## config.mk

```make
export PLATFORM = ihp-sg13g2
export DESIGN_NAME = adder_err_monitor
export DESIGN_NICKNAME = d
export VERILOG_FILES = /design/src/rtl/adder_eval_pkg.sv /design/src/rtl/eval_lfsr32.sv /design/src/rtl/adder_err_monitor.sv
export SDC_FILE = /design/constraint.sdc
export NUM_CORES = 1
export LEC_CHECK = 0
export BUFFER_PORTS_ARGS = -buffer_cell sg13g2_buf_2
export CORE_MARGIN = 20
export CORE_UTILIZATION = 60
export CTS_CLUSTER_SIZE = 5
export DETAILED_ROUTE_END_ITERATION = 6
export GPL_TIMING_DRIVEN = 0
export MAX_ROUTING_LAYER = Metal4
export PLACE_DENSITY = 0.87
export SLEW_MARGIN = 40
export SYNTH_ARGS = -nofsm -noshare
export SYNTH_HDL_FRONTEND = slang
export SYNTH_HIERARCHICAL = 1
export SYNTH_SLANG_ARGS = --single-unit
```

## constraint.sdc

```tcl
create_clock -name clk -period 12.8 [get_ports clk]
set_input_delay 2.56 -clock clk [delete_from_list [all_inputs] [get_ports clk]]
set_output_delay 2.56 -clock clk [all_outputs]
set_load 0.005 [all_outputs]
```

## src/rtl/adder_eval_pkg.sv

```systemverilog
// Shared types and constants for the approximate-adder error monitor.
// Holds the run FSM encoding, the operand LFSR polynomial and default seeds.
package adder_eval_pkg;

  typedef enum logic [1:0] {
    IDLE  = 2'd0,
    RUN   = 2'd1,
    DRAIN = 2'd2,
    DONE  = 2'd3
  } state_t;

  // Right-shifting Galois form of x^32 + x^22 + x^2 + x + 1.
  localparam logic [31:0] LFSR_POLY      = 32'h8020_0003;
  localparam logic [31:0] DEFAULT_SEED_A = 32'hACE1_1234;
  localparam logic [31:0] DEFAULT_SEED_B = 32'h5EED_0001;

  function automatic logic [31:0] lfsr_step(input logic [31:0] s);
    return {1'b0, s[31:1]} ^ (s[0] ? LFSR_POLY : 32'h0);
  endfunction

endpackage

```

## src/rtl/eval_lfsr32.sv

```systemverilog
// 32-bit Galois LFSR operand source with synchronous reload and step enable.
// Reset returns the register to RST_SEED, which the parent ties to its seed port.
module eval_lfsr32
  import adder_eval_pkg::*;
#(
  parameter logic [31:0] RST_SEED = DEFAULT_SEED_A
) (
  input  logic        clk,
  input  logic        rst,
  input  logic        load,
  input  logic [31:0] seed,
  input  logic        advance,
  output logic [31:0] q
);

  // NOTE: sequential state is written only with non-blocking assignments.
  always_ff @(posedge clk or posedge rst) begin
    if (rst) begin
      q <= RST_SEED;
    end else if (load) begin
      q <= seed;
    end else if (advance) begin
      q <= lfsr_step(q);
    end
  end

endmodule

```

## src/rtl/adder_err_monitor.sv

```systemverilog
// Drives pseudo-random operands into an external approximate adder and
// accumulates error-distance statistics (count, large count, sum, max).
module adder_err_monitor
  import adder_eval_pkg::*;
#(
  parameter int          N      = 16,
  parameter int          K      = 12,
  parameter int          CNT_W  = 32,
  parameter int          ACC_W  = 48,
  parameter int          USE_CO = 0,
  parameter logic [31:0] SEED_A = DEFAULT_SEED_A,
  parameter logic [31:0] SEED_B = DEFAULT_SEED_B
) (
  input  logic             clk,
  input  logic             rst,
  input  logic             start,
  input  logic [CNT_W-1:0] num_samples,
  output logic [N-1:0]     op_a,
  output logic [N-1:0]     op_b,
  output logic             op_valid,
  input  logic [N-1:0]     approx_sum,
  input  logic             approx_co,
  output logic             busy,
  output logic             done,
  output logic [CNT_W-1:0] err_count,
  output logic [CNT_W-1:0] large_err_count,
  output logic [ACC_W-1:0] sum_ed,
  output logic [N:0]       max_ed
);

  localparam int SUM_W = ((ACC_W > N + 1) ? ACC_W : N + 1) + 1;

  state_t           state, state_nxt;
  logic [CNT_W-1:0] remaining;
  logic             drain_cnt;
  logic             accept, issue;
  logic [31:0]      lfsr_a_q, lfsr_b_q;
  logic [N:0]       exact, approx_v, ed;
  logic [N:0]       ed_q;
  logic             ed_v;
  logic [SUM_W-1:0] sum_ext;
  logic [ACC_W-1:0] sum_nxt;
  logic             unused_lfsr_bits;

  assign accept = start && ((state == IDLE) || (state == DONE));
  assign issue  = (state == RUN) && (remaining != '0);
  assign busy   = (state == RUN) || (state == DRAIN);

  eval_lfsr32 #(.RST_SEED(SEED_A)) u_lfsr_a (
    .clk     (clk),
    .rst     (rst),
    .load    (accept),
    .seed    (SEED_A),
    .advance (issue),
    .q       (lfsr_a_q)
  );

  eval_lfsr32 #(.RST_SEED(SEED_B)) u_lfsr_b (
    .clk     (clk),
    .rst     (rst),
    .load    (accept),
    .seed    (SEED_B),
    .advance (issue),
    .q       (lfsr_b_q)
  );

  // Only the low N bits feed the adder; the rest of each LFSR is pure state.
  assign unused_lfsr_bits = ^{lfsr_a_q[31:N], lfsr_b_q[31:N]};

  always_ff @(posedge clk or posedge rst) begin
    if (rst) state <= IDLE;
    else     state <= state_nxt;
  end

  // NOTE: every always_comb output gets a default first so no latch is inferred.
  always_comb begin
    state_nxt = state;
    unique case (state)
      IDLE, DONE: if (start) state_nxt = (num_samples == '0) ? DONE : RUN;
      RUN:        if (remaining == '0) state_nxt = DRAIN;
      DRAIN:      if (drain_cnt) state_nxt = DONE;
      default:    state_nxt = IDLE;
    endcase
  end

  always_comb begin
    exact    = {1'b0, op_a} + {1'b0, op_b};
    approx_v = {approx_co, approx_sum};
    if (USE_CO == 0) begin
      exact[N]    = 1'b0;
      approx_v[N] = 1'b0;
    end
    ed = (approx_v >= exact) ? (approx_v - exact) : (exact - approx_v);
  end

  // Widened add so saturation is detected even when ACC_W is narrower than ED.
  always_comb begin
    sum_ext = SUM_W'(sum_ed) + SUM_W'(ed_q);
    sum_nxt = (sum_ext > SUM_W'({ACC_W{1'b1}})) ? {ACC_W{1'b1}} : sum_ext[ACC_W-1:0];
  end

  always_ff @(posedge clk or posedge rst) begin
    if (rst) begin
      remaining       <= '0;
      drain_cnt       <= 1'b0;
      op_valid        <= 1'b0;
      op_a            <= '0;
      op_b            <= '0;
      ed_q            <= '0;
      ed_v            <= 1'b0;
      done            <= 1'b0;
      err_count       <= '0;
      large_err_count <= '0;
      sum_ed          <= '0;
      max_ed          <= '0;
    end else begin
      op_valid  <= issue;
      drain_cnt <= (state == DRAIN) ? ~drain_cnt : 1'b0;
      done      <= (state_nxt == DONE);
      ed_q      <= ed;
      ed_v      <= op_valid;

      if (issue) begin
        op_a      <= lfsr_a_q[N-1:0];
        op_b      <= lfsr_b_q[N-1:0];
        remaining <= remaining - CNT_W'(1);
      end

      if (accept) begin
        remaining       <= num_samples;
        err_count       <= '0;
        large_err_count <= '0;
        sum_ed          <= '0;
        max_ed          <= '0;
      end else if (ed_v) begin
        if ((ed_q != '0) && (err_count != '1))
          err_count <= err_count + CNT_W'(1);
        if (((ed_q >> K) != '0) && (large_err_count != '1))
          large_err_count <= large_err_count + CNT_W'(1);
        sum_ed <= sum_nxt;
        if (ed_q > max_ed) max_ed <= ed_q;
      end
    end
  end

endmodule

```

## ihp-sg13g2_excerpts/config.mk

```make
# Excerpt of ihp-sg13g2/config.mk
# A value set with ?= is a default, which the design's own settings replace.
export DONT_USE_CELLS += \
sg13g2_lgcp_1 \
sg13g2_sighold \
sg13g2_slgcp_1 \
sg13g2_dfrbp_2
export IO_PLACER_V ?= Metal2
export IO_PLACER_H ?= Metal3
export MIN_ROUTING_LAYER    ?= Metal2
export MAX_ROUTING_LAYER    ?= Metal5
```

## ihp-sg13g2_excerpts/tech.lef

```lef
# Excerpt of ihp-sg13g2/lef/sg13g2_tech.lef
LAYER Metal1
  TYPE ROUTING ;
  DIRECTION HORIZONTAL ;
  PITCH 0.42 ;
  WIDTH 0.16 ;
END Metal1
LAYER Metal2
  TYPE ROUTING ;
  DIRECTION VERTICAL ;
  PITCH 0.48 ;
  WIDTH 0.20 ;
END Metal2
LAYER Metal3
  TYPE ROUTING ;
  DIRECTION HORIZONTAL ;
  PITCH 0.42 ;
  WIDTH 0.20 ;
END Metal3
LAYER Metal4
  TYPE ROUTING ;
  DIRECTION VERTICAL ;
  PITCH 0.48 ;
  WIDTH 0.20 ;
END Metal4
LAYER Metal5
  TYPE ROUTING ;
  DIRECTION HORIZONTAL ;
  PITCH 0.42 ;
  WIDTH 0.20 ;
END Metal5
# Excerpt of ihp-sg13g2/lef/sg13g2_stdcell.lef
SITE CoreSite
  CLASS CORE ;
  SIZE 0.48 BY 3.78 ;
END CoreSite
```

## ihp-sg13g2_excerpts/setRC.tcl

```tcl
# Excerpt of ihp-sg13g2/setRC.tcl
# kohm/um and pF/um, for estimates until the routed wires are extracted.
set_layer_rc -layer Metal2 -resistance 2.53519E-03 -capacitance 1.69121E-04
set_layer_rc -layer Metal3 -resistance 1.54329E-03 -capacitance 1.82832E-04
set_layer_rc -layer Metal4 -resistance 6.31424E-04 -capacitance 1.66454E-04
set_layer_rc -layer Metal5 -resistance 6.84051E-04 -capacitance 8.57431E-05
set_wire_rc -signal -resistance 2.07259E-03 -capacitance 1.73072E-04
set_wire_rc -clock -resistance 2.48603E-03 -capacitance 1.44812E-04
```

## ihp-sg13g2_excerpts/cells.lib

```liberty
/* An excerpt, not the whole library; the values are those that the flow read. It holds, for a
   selection of cell families, the type with the most total area after synthesis (run 1). Some cells
   of the worst setup path after synthesis (run 1) are included. Some of that path's arcs have their
   delay table, with only the index points near the path's slews and loads. Where several tables fit
   an arc's edges, the slowest sets its delay; tables that set no delay on this path are left out.
   Other cells, attributes and tables are omitted. */
/* ihp-sg13g2/lib/sg13g2_stdcell_typ_1p20V_25C.lib */
library (sg13g2_stdcell_typ_1p20V_25C) {
  delay_model : table_lookup;
  capacitive_load_unit (1,pf);
  leakage_power_unit : "1pW";
  time_unit : "1ns";
  voltage_unit : "1V";
  nom_temperature : 25;
  nom_voltage : 1.2;
  operating_conditions (sg13g2_stdcell_typ_1p20V_25C) {
    process : 1;
    temperature : 25;
    voltage : 1.2;
  }
  lu_table_template (TIMING_DELAY_7x7ds1) {
    variable_1 : input_net_transition;
    variable_2 : total_output_net_capacitance;
  }
  cell (sg13g2_a21o_2) {
    area : 14.5152;
    pin (X) {
      direction : "output";
      function : "((A1*A2)+B1)";
      max_capacitance : 0.6;
      timing () {
        related_pin : "A1";
        timing_sense : positive_unate;
        timing_type : combinational;
        when : "!B1";
        cell_fall (TIMING_DELAY_7x7ds1) {
          index_1 ("0.0186, 0.0966");
          index_2 ("0.001, 0.0468");
          values ( \
            "0.116168, 0.192407", \
            "0.146876, 0.22352" \
          );
        }
      }
    }
    pin (A1) {
      direction : "input";
      capacitance : 0.00289873;
      rise_capacitance : 0.00286464;
      fall_capacitance : 0.00293283;
    }
    pin (A2) {
      direction : "input";
      capacitance : 0.00289238;
      rise_capacitance : 0.00291945;
      fall_capacitance : 0.00286531;
    }
    pin (B1) {
      direction : "input";
      capacitance : 0.00274853;
      rise_capacitance : 0.00279527;
      fall_capacitance : 0.00270179;
    }
  }
  cell (sg13g2_buf_1) {
    area : 7.2576;
    cell_leakage_power : 110.317;
    pin (X) {
      direction : "output";
      function : "A";
      max_capacitance : 0.3;
    }
    pin (A) {
      direction : "input";
      capacitance : 0.00226339;
      rise_capacitance : 0.00229273;
      fall_capacitance : 0.00223405;
    }
  }
  cell (sg13g2_buf_2) {
    area : 9.072;
    pin (X) {
      direction : "output";
      function : "A";
      max_capacitance : 0.6;
      timing () {
        related_pin : "A";
        timing_sense : positive_unate;
        timing_type : combinational;
        cell_fall (TIMING_DELAY_7x7ds1) {
          index_1 ("0.0186, 0.0966");
          index_2 ("0.001, 0.0468, 0.078");
          values ( \
            "0.0610477, 0.122568, 0.157706", \
            "0.0973287, 0.160149, 0.195372" \
          );
        }
      }
    }
    pin (A) {
      direction : "input";
      capacitance : 0.00261926;
      rise_capacitance : 0.002663;
      fall_capacitance : 0.00257552;
    }
  }
  cell (sg13g2_buf_8) {
    area : 23.5872;
    pin (X) {
      direction : "output";
      function : "A";
      max_capacitance : 2.4;
      timing () {
        related_pin : "A";
        timing_sense : positive_unate;
        timing_type : combinational;
        cell_fall (TIMING_DELAY_7x7ds1) {
          index_1 ("0.0186, 0.0966");
          index_2 ("0.001, 0.1872");
          values ( \
            "0.0630408, 0.128584", \
            "0.100198, 0.166951" \
          );
        }
      }
    }
    pin (A) {
      direction : "input";
      capacitance : 0.00856578;
      rise_capacitance : 0.00870885;
      fall_capacitance : 0.00842272;
    }
  }
  cell (sg13g2_dfrbpq_1) {
    area : 48.9888;
    cell_leakage_power : 510.516;
    pin (Q) {
      direction : "output";
      function : "IQ";
      max_capacitance : 0.3;
    }
    pin (CLK) {
      direction : "input";
      capacitance : 0.00276968;
      rise_capacitance : 0.00296935;
      fall_capacitance : 0.00253673;
    }
    pin (D) {
      direction : "input";
      capacitance : 0.00141962;
      rise_capacitance : 0.00140953;
      fall_capacitance : 0.00142972;
    }
    pin (RESET_B) {
      direction : "input";
      capacitance : 0.00508666;
      rise_capacitance : 0.00509659;
      fall_capacitance : 0.00507838;
    }
    ff (IQ,IQN) {
      clear : "RESET_B'";
      clocked_on : "CLK";
      next_state : "D";
    }
  }
  cell (sg13g2_nand2_1) {
    area : 7.2576;
    cell_leakage_power : 81.2456;
    pin (Y) {
      direction : "output";
      function : "!(A*B)";
      max_capacitance : 0.3;
    }
    pin (A) {
      direction : "input";
      capacitance : 0.00288593;
      rise_capacitance : 0.00292764;
      fall_capacitance : 0.00284422;
    }
    pin (B) {
      direction : "input";
      capacitance : 0.00297812;
      rise_capacitance : 0.00309603;
      fall_capacitance : 0.0028602;
    }
  }
  cell (sg13g2_nand4_1) {
    area : 10.8864;
    pin (Y) {
      direction : "output";
      function : "!(A*B*C*D)";
      max_capacitance : 0.3;
      timing () {
        related_pin : "C";
        timing_sense : negative_unate;
        timing_type : combinational;
        cell_rise (TIMING_DELAY_7x7ds1) {
          index_1 ("0.0186, 0.0966");
          index_2 ("0.001, 0.0234, 0.039");
          values ( \
            "0.0334166, 0.0978735, 0.141451", \
            "0.06469, 0.141592, 0.186053" \
          );
        }
      }
    }
    pin (A) {
      direction : "input";
      capacitance : 0.00287103;
      rise_capacitance : 0.00290247;
      fall_capacitance : 0.00283958;
    }
    pin (B) {
      direction : "input";
      capacitance : 0.00301034;
      rise_capacitance : 0.00310698;
      fall_capacitance : 0.00291369;
    }
    pin (C) {
      direction : "input";
      capacitance : 0.00302907;
      rise_capacitance : 0.00313842;
      fall_capacitance : 0.00291972;
    }
    pin (D) {
      direction : "input";
      capacitance : 0.00299934;
      rise_capacitance : 0.00312127;
      fall_capacitance : 0.00287742;
    }
  }
  cell (sg13g2_o21ai_1) {
    area : 9.072;
    cell_leakage_power : 126.64;
    pin (Y) {
      direction : "output";
      function : "!((A1+A2)*B1)";
      max_capacitance : 0.3;
      timing () {
        related_pin : "A2";
        timing_sense : negative_unate;
        timing_type : combinational;
        cell_rise (TIMING_DELAY_7x7ds1) {
          index_1 ("0.0186, 0.0966");
          index_2 ("0.001, 0.0234");
          values ( \
            "0.0584838, 0.216364", \
            "0.0878974, 0.251992" \
          );
        }
      }
    }
    pin (A1) {
      direction : "input";
      capacitance : 0.00337155;
      rise_capacitance : 0.00346418;
      fall_capacitance : 0.00327892;
    }
    pin (A2) {
      direction : "input";
      capacitance : 0.0033406;
      rise_capacitance : 0.00352754;
      fall_capacitance : 0.00315366;
    }
    pin (B1) {
      direction : "input";
      capacitance : 0.00320963;
      rise_capacitance : 0.00329962;
      fall_capacitance : 0.00311964;
    }
  }
  cell (sg13g2_xnor2_1) {
    area : 14.5152;
    cell_leakage_power : 194.767;
    pin (Y) {
      direction : "output";
      function : "!(A^B)";
      max_capacitance : 0.3;
    }
    pin (A) {
      direction : "input";
      capacitance : 0.00562179;
      rise_capacitance : 0.00565498;
      fall_capacitance : 0.0055886;
    }
    pin (B) {
      direction : "input";
      capacitance : 0.00508831;
      rise_capacitance : 0.00510961;
      fall_capacitance : 0.00506701;
    }
  }
  cell (sg13g2_xor2_1) {
    area : 14.5152;
    pin (X) {
      direction : "output";
      function : "(A^B)";
      max_capacitance : 0.3;
      timing () {
        related_pin : "B";
        timing_sense : positive_unate;
        timing_type : combinational;
        when : "!A";
        cell_fall (TIMING_DELAY_7x7ds1) {
          index_1 ("0.0966, 0.174");
          index_2 ("0.001, 0.0234");
          values ( \
            "0.112178, 0.174534", \
            "0.133433, 0.197358" \
          );
        }
      }
    }
    pin (A) {
      direction : "input";
      capacitance : 0.00574527;
      rise_capacitance : 0.00581365;
      fall_capacitance : 0.00567688;
    }
    pin (B) {
      direction : "input";
      capacitance : 0.00513561;
      rise_capacitance : 0.00521677;
      fall_capacitance : 0.00505445;
    }
  }
}
```

### The excerpt's cells in the synthesized netlist (run 1)

Instances and area:

| library cell | number | area of all instances (µm²) |
|---|---|---|
| dfrbpq_1 | 278 | 13618.9 |
| o21ai_1 | 221 | 2004.9 |
| xnor2_1 | 115 | 1669.2 |
| nand2_1 | 197 | 1429.7 |
| buf_1 | 176 | 1277.3 |
| xor2_1 | 64 | 929.0 |
| nand4_1 | 41 | 446.3 |
| buf_8 | 14 | 330.2 |
| buf_2 | 36 | 326.6 |
| a21o_2 | 3 | 43.5 |
| types not in the excerpt (31) | 983 | 9801.0 |
| all cells | 2128 | 31876.8 |

### Slew, load and delay along the worst setup path after synthesis (run 1)

OpenSTA, ideal clock, no wires.

| start of the path | value |
|---|---|
| kind | input-to-reg |
| input arrival | 2.5600 ns |

Arc by arc:

| library cell | timing arc | edges | input transition (ns) | output load (pF) | arc delay (ns) |
|---|---|---|---|---|---|
| buf_2 | A to X | fall to fall | 0.0000 | 0.0278 | 0.0881 |
| nand2b_1 | A_N to Y | fall to fall | 0.0540 | 0.0117 | 0.1233 |
| nand2b_1 | B to Y | fall to rise | 0.0810 | 0.0031 | 0.0544 |
| a21oi_1 | A2 to Y | rise to fall | 0.0398 | 0.0088 | 0.0854 |
| o21ai_1 | A2 to Y | fall to rise | 0.0784 | 0.0093 | 0.1411 |
| a21oi_2 | A2 to Y | rise to fall | 0.1324 | 0.0119 | 0.1040 |
| a221oi_1 | A2 to Y | fall to rise | 0.0655 | 0.0058 | 0.1796 |
| a21o_2 | B1 to X | rise to rise | 0.1421 | 0.0058 | 0.1146 |
| a22oi_1 | A1 to Y | rise to fall | 0.0316 | 0.0036 | 0.0608 |
| buf_4 | A to X | fall to fall | 0.0493 | 0.0127 | 0.0853 |
| o21ai_1 | A1 to Y | fall to rise | 0.0259 | 0.0057 | 0.1024 |
| nand4_1 | C to Y | rise to fall | 0.0956 | 0.0036 | 0.1252 |
| buf_4 | A to X | fall to fall | 0.0853 | 0.0234 | 0.1101 |
| a21o_2 | A1 to X | fall to fall | 0.0346 | 0.0084 | 0.1349 |
| buf_8 | A to X | fall to fall | 0.0391 | 0.0198 | 0.0794 |
| buf_8 | A to X | fall to fall | 0.0237 | 0.0296 | 0.0756 |
| nand4_1 | C to Y | fall to rise | 0.0268 | 0.0031 | 0.0429 |
| nand4_1 | D to Y | rise to fall | 0.0420 | 0.0050 | 0.1231 |
| xor2_1 | B to X | fall to fall | 0.0993 | 0.0014 | 0.1141 |

| end of the path | value |
|---|---|
| arrival time | 4.5043 ns |
| required time | 12.6732 ns |
| setup slack | 8.1689 ns |

==> results of run 1 <==
[sequential cells by signal, indices dropped and copies added, names as in the netlist]
signal / cells
sum_ed: 48
u_lfsr_a/q: 32
ed_v: 1
err_count: 32
done: 1
op_b: 16
op_valid: 1
drain_cnt: 1
large_err_count: 32
op_a: 16
max_ed: 16
state: 2
remaining: 32
ed_q: 16
u_lfsr_b/q: 32
[layer usage]
layer   part of all wire, %  GRT usage, %  up-vias
Metal2                   52          33.4     7694
Metal4                  7.0          1.04        0
Metal1                    -             -     8153
Metal5                    0             -        -
Metal3                   41          18.3      787
[area by class of cell]
cell class	count	area share, %
clock buffer	65	7.29
timing repair buffer	328	7.27
multi-input combinational	1486	39.9
clock inverter	1	0.0192
buffer	257	6.89
tie	65	1.25
sequential	278	36.1
inverter	88	1.28
[how the worst max path moves through the flow]
stage,start,end,depth (start not counted)
after CTS,approx_sum[0],ed_q[8]$_DFF_PP0_,22
after floorplan,rst,done$_DFF_PP0_,1
after global routing,approx_sum[0],ed_q[8]$_DFF_PP0_,22
after global placement,rst,err_count[9]$_DFFE_PP0P_,2
after detailed placement,approx_sum[0],ed_q[8]$_DFF_PP0_,22
final,approx_sum[0],ed_q[8]$_DFF_PP0_,22
[power by group through the flow]
stage / Clock [W] / Sequential, W / Combinational (W)
3_3_place_gp: 0 / 0.00141 / 0.000944
5_1_grt: 0.00102 / 0.00141 / 0.00113
3_5_place_dp: 0 / 0.00140 / 0.00101
6_report: 0.000987 / 0.00140 / 0.00104
4_1_cts: 0.000983 / 0.00140 / 0.00102
2_1_floorplan: 0 / 0.00139 / 0.000753
[per-stage QoR]
step	util [%]	hold WS, ns	power (W)	instances	setup slack [ns]
5_1_grt	72.4	0.243	0.00356	2568	7.59
3_5_place_dp	67.1	0.233	0.00241	2502	7.50
3_3_place_gp	65.3	0.234	0.00236	2375	4.98
4_1_cts	72.4	0.237	0.00340	2568	7.84
2_1_floorplan	-	0.200	0.00215	2174	6.41
6_report	72.4	0.230	0.00342	2568	7.75
[worst max-delay path: stages]
cell,delay (ns)
buf_2,0.06
buf_2,0.08
buf_1,0.14
nand2b_1,0.17
nand2b_1,0.08
a21oi_1,0.11
o21ai_1,0.17
a21oi_2,0.12
a221oi_1,0.21
a21o_2,0.13
a22oi_1,0.07
buf_4,0.10
o21ai_1,0.14
nand4_1,0.15
buf_4,0.12
a21o_2,0.14
buf_8,0.08
buf_8,0.07
buf_1,0.14
nand4_1,0.09
nand4_1,0.16
xor2_1,0.13
==> impl_metrics.env, run 1 <==
export IMPL_place_area_um2=35000
export IMPL_diodes=0
export IMPL_worst_pin_slew_ns=0.367
export IMPL_via_count=16600
export IMPL_holdPathEnd="ed_v$_DFF_PP0_"
export IMPL_final_common_cell="buf_1"
export IMPL_chipWidth_um=270
export IMPL_drc=0
export IMPL_p_clk_share_pct=28.8
export IMPL_rsz0062_at_grt="false"
export IMPL_syn_avg_cell_area_um2=15.1
export IMPL_holdCritPathClass="register to register"
export IMPL_worstPathMaxFanout=8
export IMPL_cp_required_ns=13.00
export IMPL_rr_endpoint="ed_q[8]$_DFF_PP0_"
export IMPL_routed_wl_um=72700
export IMPL_coreArea_um2=52100
export IMPL_hold_path_depth=0
export IMPL_finalCritPeriodShare_pct=39.4
export IMPL_p_per_area_nw_per_um2=90.6
export IMPL_crit_type="input pin to register"
export IMPL_cts_sinks=278
export IMPL_grtUsageTotal_pct=17.6
export IMPL_nNetsFinal=2621
export IMPL_cts_made_buffers=65
export IMPL_n_tap_cell=0
export IMPL_design_area_um2=37700
export IMPL_ys_warn_count=5
export IMPL_p_sw_w=0.000946
export IMPL_grt_overflow=0
export IMPL_drtIter0Drc=1203
export IMPL_clk_pin_slew_ns=0.02
export IMPL_cts_tree="done"
export IMPL_grt_start_max_net_pins=9
export IMPL_synth_cells=2111
export IMPL_r2r_slack_ns=9.47
export IMPL_arrival_ns=5.24
export IMPL_metal3_length_um=29900
export IMPL_area_growth_pct=18.8
export IMPL_portBuffers=201
export IMPL_wl_metal2_um=37700
export IMPL_ctsResizeCount=0
export IMPL_clkLatencyLatePin_ns=0.33
export IMPL_ctsRootBufferMaster="buf_8"
export IMPL_totalNegativeSetupSlack_ns=0
export IMPL_combPwrFrac_pct=30.3
export IMPL_postCtsSetupBuffers=0
export IMPL_initial_core_util_pct=61.0
export IMPL_drt_pass1_iterations=7
export IMPL_slew_violations=0
export IMPL_htreeDepth=3
export IMPL_grt_pass1_vias=16300
export IMPL_slew_headroom_pct=85.4
export IMPL_vdd_drop_max_uv=2930
export IMPL_start_kind="input pin"
export IMPL_max_freq_mhz=198
export IMPL_p_seq_share_pct=40.9
export IMPL_hold_viol_final=0
export IMPL_setup_violations=0
export IMPL_fp_row_count=60
export IMPL_synthesis_area_um2=31800
export IMPL_layout_common_cells="303 x buf_1, 278 x dfrbpq_1, 237 x buf_2"
export IMPL_holdBufCountCts=0
export IMPL_seqCellArea_um2=13600
export IMPL_grt_pass1_wl_um=112000
export IMPL_cts_max_path_buffers=3
export IMPL_skew_ns=0.0128
export IMPL_internal_power_w=0.00247
export IMPL_antenna_found_initial=0
export IMPL_wl_metal4_um=5090
export IMPL_drive_gt1_share_pct=14.8
export IMPL_rr_worst_depth=26
export IMPL_worstHoldStart="op_valid$_DFF_PP0_"
export IMPL_drv_cap=0
export IMPL_place_hpwl_um=55800
export IMPL_fillers=2242
export IMPL_num_io_pins=216
export IMPL_die_h_um=270
export IMPL_period_minus_slack_ns=5.05
export IMPL_wl_per_cell_um=28.3
export IMPL_drv_fanout=0
export IMPL_status="finished, final reports clean"
export IMPL_via_per_inst=6.48
export IMPL_multiInputGateArea_um2=15100
export IMPL_gp_congestion=0.673
export IMPL_die_area_um2=73000
export IMPL_r2r_start="op_a[0]$_DFFE_PP0P_"
export IMPL_drtAntennaViolNets=0
export IMPL_swShare_pct=27.6
export IMPL_crit_path_end_kind="register"
export IMPL_p_leak_nw=1210
No activity file was read; power rests on OpenSTA's default activity.
==> inputs of run 2 (changes only) <==
Settings changed: ABC_AREA set to 1, CORE_UTILIZATION 60 to 53, PLACE_DENSITY 0.87 to 0.82.
Clock period 12.8 ns to 4.4 ns, I/O delays scaled along.
==> run 2 against run 1 <==
Compared with the run above:
- setup slack got worse by 7.4 ns
- combinational power increased to 5.1 times the previous value
- hold slack got worse by 0.028 ns
- register-to-register slack lost 9.1 ns
- final area is 5.7% lower
- area after synthesis is 6.8% lower
- critical path depth is 20 higher
- via count fell by 5.5%
- synthesized cell count up 1.7%
- critical path type is now register to register
- critical endpoint is now u_lfsr_a/q[7]$_DFFE_PP0P_
==> impl_metrics.env, run 2 <==
export IMPL_status="finished, final reports clean"
export IMPL_slowest_stage="dfrbpq_1"
export IMPL_critPathMostFrequentCell="nor2_2"
export IMPL_p_per_area_nw_per_um2=373
export IMPL_worstPathMaxFanout=8
export IMPL_fp_row_count=61
export IMPL_clk_pin_slew_ns=0.02
export IMPL_syn_avg_cell_area_um2=13.8
export IMPL_routed_wl_um=68200
export IMPL_drv_fanout=0
export IMPL_regMostFlops="sum_ed"
export IMPL_slew_violations=0
export IMPL_setup_violations=0
export IMPL_place_ws_ns=0.140
export IMPL_power_w=0.0133
export IMPL_htreeDepth=3
export IMPL_portBuffers=213
export IMPL_synthesis_area_um2=29600
export IMPL_via_per_inst=6.05
export IMPL_hold_viol_final=0
export IMPL_max_freq_mhz=247
export IMPL_worst_pin_slew_ns=0.338
export IMPL_arrival_ns=4.25
export IMPL_nNetsFinal=2652
export IMPL_totalNegativeSetupSlack_ns=0
export IMPL_clkLatencyLatePin_ns=0.34
export IMPL_largest_reg_flops=48
export IMPL_place_hpwl_um=54200
export IMPL_grt_start_max_net_pins=9
export IMPL_antenna_found_initial=0
export IMPL_grt_pass1_wl_um=105000
export IMPL_die_area_um2=76400
export IMPL_cts_max_path_buffers=3
export IMPL_cp_required_ns=4.61
export IMPL_start_kind="register"
export IMPL_ys_warn_count=5
export IMPL_drive_gt1_share_pct=14.9
export IMPL_vdd_drop_max_uv=8730
export IMPL_drc=0
export IMPL_skew_ns=0.0158
export IMPL_holdCritPathClass="register to register"
export IMPL_n_tap_cell=0
export IMPL_drt_pass1_iterations=4
export IMPL_area_growth_pct=20.1
export IMPL_setup_ws_ns=0.357
export IMPL_synth_cells=2147
export IMPL_ctsRootBufferMaster="buf_8"
export IMPL_drtIter0Drc=937
export IMPL_diodes=0
export IMPL_period_minus_slack_ns=4.04
export IMPL_drtAntennaViolNets=0
export IMPL_cts_sinks=278
export IMPL_rsz0062_at_grt="false"
export IMPL_fillers=2668
export IMPL_crit_path_end_kind="register"
export IMPL_num_io_pins=216
export IMPL_crit_type="register to register"
export IMPL_slowest_delay_ns=0.21
export IMPL_via_count=15700
export IMPL_cts_tree="done"
export IMPL_postLayoutCoreUtil_pct=65.4
export IMPL_final_common_cell="nand2_1"
export IMPL_drv_cap=0
export IMPL_chipWidth_um=276
export IMPL_wl_per_cell_um=26.2
export IMPL_layout_common_cells="460 x nand2_1, 299 x inv_1, 278 x dfrbpq_1"
export IMPL_initial_core_util_pct=54.4
export IMPL_finalCritPeriodShare_pct=91.9
export IMPL_cts_made_buffers=65
export IMPL_holdWs_ns=0.203
export IMPL_grtUsageTotal_pct=15.8
export IMPL_p_leak_nw=1430
export IMPL_die_h_um=276
export IMPL_gp_congestion=0.673
export IMPL_grt_overflow=0
export IMPL_coreArea_um2=54500
export IMPL_grt_pass1_vias=15400
export IMPL_slew_headroom_pct=86.5
## run 2: cell count changes in the layout (fill, tap and decap cells not counted), moves of 47 or more
cell,before,now
and2_1,70,6
xnor2_1,115,45
nand3_1,74,121
nand2_1,197,460
inv_1,87,299
buf_1,303,150
## run 2: layout make-up
cell class / count / area, um2 / area share (%)
Buffer: 81 / 1090 / 3.06
Clock buffer: 65 / 2750 / 7.73
Clock inverter: 1 / 7.26 / 0.0204
Inverter: 303 / 1660 / 4.67
Multi-Input combinational cell: 1483 / 13200 / 37.2
Sequential cell: 278 / 13600 / 38.3
Tie cell: 65 / 472 / 1.33
Timing Repair Buffer: 323 / 2740 / 7.70
## run 2: path summary, 6_finish.rpt
check / startpoint / endpoint / slack, ns / cells after the start
max: remaining[0]$_DFFE_PP0P_ / u_lfsr_a/q[7]$_DFFE_PP0P_ / 0.36 / 42
min: op_valid$_DFF_PP0_ / ed_v$_DFF_PP0_ / 0.20 / 0
max reg2reg: remaining[0]$_DFFE_PP0P_ / u_lfsr_a/q[7]$_DFFE_PP0P_ / 0.36 / 42
min reg2reg: op_valid$_DFF_PP0_ / ed_v$_DFF_PP0_ / 0.20 / 0
max in group asynchronous: rst / sum_ed[18]$_DFFE_PP0P_ / 2.46 / 7
min in group asynchronous: rst / u_lfsr_b/q[9]$_DFFE_PP0P_ / 0.94 / 3
## run 2: metal layers
layer | up-vias | wire, um | track usage, %
Metal1 | 7948 | - | -
Metal3 | 609 | 29300 | 17.6
Metal2 | 7167 | 35300 | 29.0
Metal4 | 0 | 3610 | 0.443
Metal5 | - | 0 | -
## run 2: power by group
part / internal, W / switching, W
Clock: 0.00198 / 0.000871
Sequential: 0.00468 / 0.000404
Combinational: 0.00213 / 0.00319
Total: 0.00880 / 0.00446
## run 2: repair_timing
| action | in CTS | in global routing |
|---|---|---|
| gates resized for setup | 0 | 5 |
| setup buffers | 0 | 2 |
| hold buffers | 0 | 0 |
| endpoints found under the setup margin | 0 | 40 |
## run 2: metrics by stage
step           instances  instance area, um2
2_1_floorplan       2210               30100
3_3_place_gp        2423               32000
3_5_place_dp        2531               32800
4_1_cts             2597               35600
5_1_grt             2599               35600
6_report            2599               35600
## run 2: critical path: cells and delay by family, from the launching register on
| family | cells | cell delay (ns) |
|---|---|---|
| AND/OR/NAND/NOR | 34 | 2.79 |
| flip-flops | 1 | 0.21 |
| buffers and inverters | 8 | 0.93 |
==> inputs of run 3 (changes only) <==
Settings changed: PLACE_DENSITY 0.82 to 0.83, SYNTH_HIERARCHICAL 1 to unset.
==> run 3 against run 2 <==
Compared with the run above:
- sequential power grew 4.7%
- core utilization decreased by 0.15 points
- total power decreased by 5.9%
- count of clock-buffer cells in the layout is the same
- combinational power decreased by 19%
- non-clock buffer count increased by 8
- clock skew grew 0.0011 ns
- first-iteration DRC count is 4.2% lower
- global-route usage shrank 0.37 points
- maximum frequency fell by 1.5%
- critical path type unchanged
- critical endpoint is now done$_DFF_PP0_
- largest power group is now registers
==> impl_metrics.env, run 3 <==
export IMPL_rsz0062_at_grt="false"
export IMPL_regMostFlops="sum_ed"
export IMPL_synth_cells=1959
export IMPL_ys_flop_type="dfrbpq_1"
export IMPL_ys_warn_count=1
export IMPL_slowest_delay_ns=0.18
export IMPL_max_freq_mhz=244
export IMPL_gp_congestion=0.684
export IMPL_postLayoutCoreUtil_pct=65.2
export IMPL_finalCritPeriodShare_pct=93.3
export IMPL_slew_violations=0
export IMPL_p_seq_share_pct=42.8
export IMPL_ctsRootBufferMaster="buf_8"
export IMPL_slowest_stage="dfrbpq_1"
export IMPL_synthesis_area_um2=27800
export IMPL_critPathMostFrequentCell="nand2_2"
export IMPL_holdWs_ns=0.242
export IMPL_arrival_ns=4.27
export IMPL_swShare_pct=30.9
export IMPL_worst_pin_slew_ns=0.376
export IMPL_placed_cells=2272
export IMPL_portBuffers=213
export IMPL_holdBufCountCts=0
export IMPL_initial_core_util_pct=54.6
export IMPL_cp_required_ns=4.56
export IMPL_holdCritPathClass="register to register"
export IMPL_setup_violations=0
export IMPL_routed_wl_um=63100
export IMPL_drv_cap=0
export IMPL_grt_pass1_vias=14200
export IMPL_grtUsageTotal_pct=15.5
export IMPL_place_hpwl_um=49600
export IMPL_yosysSeqAreaShare_pct=49.0
export IMPL_grt_overflow=0
export IMPL_drtAntennaViolNets=0
export IMPL_drtIter0Drc=898
export IMPL_p_sw_w=0.00385
export IMPL_synth_seq_cells=278
export IMPL_synth_top_cells_by_area="dfrbpq_1 49%, nand2_1 9.9%, o21ai_1 7.9%, inv_1 5.4%, nor2_1 4.8%"
export IMPL_coreArea_um2=51000
export IMPL_start_kind="register"
export IMPL_crit_path_end_kind="register"
export IMPL_finalNonFillerCells=2338
export IMPL_chipWidth_um=269
export IMPL_ys_types=35
export IMPL_r2r_slack_ns=0.29
export IMPL_die_area_um2=72400
export IMPL_yosysTopAreaCell="dfrbpq_1"
export IMPL_slew_headroom_pct=85.0
export IMPL_die_h_um=269
export IMPL_crit_type="register to register"
export IMPL_drive_gt1_share_pct=14.9
export IMPL_crit_family="simple AND/OR/NAND/NOR gates"
export IMPL_diodes=0
export IMPL_synth_most_common_cell="nand2_1"
export IMPL_internal_power_w=0.00862
export IMPL_p_per_area_nw_per_um2=375
export IMPL_final_common_cell="nand2_1"
export IMPL_skew_ns=0.0168
export IMPL_n_tap_cell=0
export IMPL_wl_per_cell_um=27.0
export IMPL_status="finished, final reports clean"
export IMPL_synthesis_nets=2011
export IMPL_drt_pass1_iterations=5
export IMPL_combPwrFrac_pct=34.4
export IMPL_synth_top_cell_area_share_pct=49.0
export IMPL_power_w=0.0125
export IMPL_synthTopCellsByCount="379 x nand2_1, 278 x dfrbpq_1, 278 x inv_1, 242 x o21ai_1, 182 x nor2_1"
export IMPL_via_per_inst=6.16
export IMPL_crit_buf_inv=9
export IMPL_cts_sinks=278
export IMPL_vdd_drop_max_uv=8150
export IMPL_p_clk_share_pct=22.8
export IMPL_period_minus_slack_ns=4.11
export IMPL_hold_viol_final=0
export IMPL_antenna_found_initial=1
export IMPL_drv_fanout=0
export IMPL_clk_pin_slew_ns=0.02
export IMPL_via_count=14400
export IMPL_grt_start_max_net_pins=9
export IMPL_cts_tree="done"
export IMPL_setup_ws_ns=0.295
export IMPL_p_leak_nw=1350
export IMPL_area_growth_pct=19.5
export IMPL_syn_avg_cell_area_um2=14.2
export IMPL_worstPathMaxFanout=8
export IMPL_drc=0
export IMPL_largest_reg_flops=48
export IMPL_htreeDepth=3
export IMPL_cts_made_buffers=65
export IMPL_clkLatencyLatePin_ns=0.34
export IMPL_nNetsFinal=2391
export IMPL_grt_pass1_wl_um=97400
export IMPL_fp_row_count=59
export IMPL_num_io_pins=216
export IMPL_layout_common_cells="379 x nand2_1, 278 x dfrbpq_1, 277 x inv_1"
export IMPL_place_ws_ns=0.124
export IMPL_cts_max_path_buffers=3
==> run 3: final timing paths <==
path / from / endpoint / depth (start not counted)
min: op_valid$_DFF_PP0_ / ed_v$_DFF_PP0_ / 0
max: remaining[0]$_DFFE_PP0P_ / done$_DFF_PP0_ / 41
min in group asynchronous: rst / ed_q[8]$_DFF_PP0_ / 3
max reg2reg: remaining[0]$_DFFE_PP0P_ / done$_DFF_PP0_ / 41
min reg2reg: op_valid$_DFF_PP0_ / ed_v$_DFF_PP0_ / 0
max in group asynchronous: rst / large_err_count[21]$_DFFE_PP0P_ / 7
==> run 3: repair_timing <==
action / CTS / global route
setup buffers: 0 / 0
endpoints found under the setup margin: 0 / 52
hold endpoints to repair: 0 / 0
resized for setup: 0 / 4
==> run 3: area by class of cell <==
type	instances	area, um2
Multi-Input combinational cell	1301	11500
Tie cell	1	7.26
Sequential cell	278	13600
Inverter	280	1560
Buffer	99	1150
Clock inverter	1	7.26
Fill cell	2502	17700
Timing Repair Buffer	313	2660
Clock buffer	65	2750
==> run 3: through the flow <==
step	area, um2	TNS [ns]
4_1_cts	33200	0
3_5_place_dp	30500	0
3_3_place_gp	29700	-7.39
5_1_grt	33200	0
6_report	33200	0
2_1_floorplan	27800	0
==> run 3: routing by layer <==
layer   global-route usage [%]  routed length (um)  up-vias
Metal5                       -                   0        -
Metal4                   0.386                3380        0
Metal3                    16.8               26700      549
Metal2                    28.8               33000     6607
Metal1                       -                   -     7249
==> run 3: logic make-up after synthesis <==
family,synth area share (%)
XOR/XNOR,3.60
AO/OA/AOI/OAI,12.5
AND/OR/NAND/NOR,25.2
buffers and inverters,9.72
flip-flops,49.0
other,0.0261
==> run 3: power groups by stage <==
| stage | logic [W] | registers [W] | clock network (W) |
|---|---|---|---|
| 3_3_place_gp | 0.00403 | 0.00534 | 0 |
| 2_1_floorplan | 0.00293 | 0.00524 | 0 |
| 4_1_cts | 0.00427 | 0.00533 | 0.00285 |
| 3_5_place_dp | 0.00424 | 0.00534 | 0 |
| 6_report | 0.00429 | 0.00533 | 0.00285 |
| 5_1_grt | 0.00481 | 0.00541 | 0.00295 |
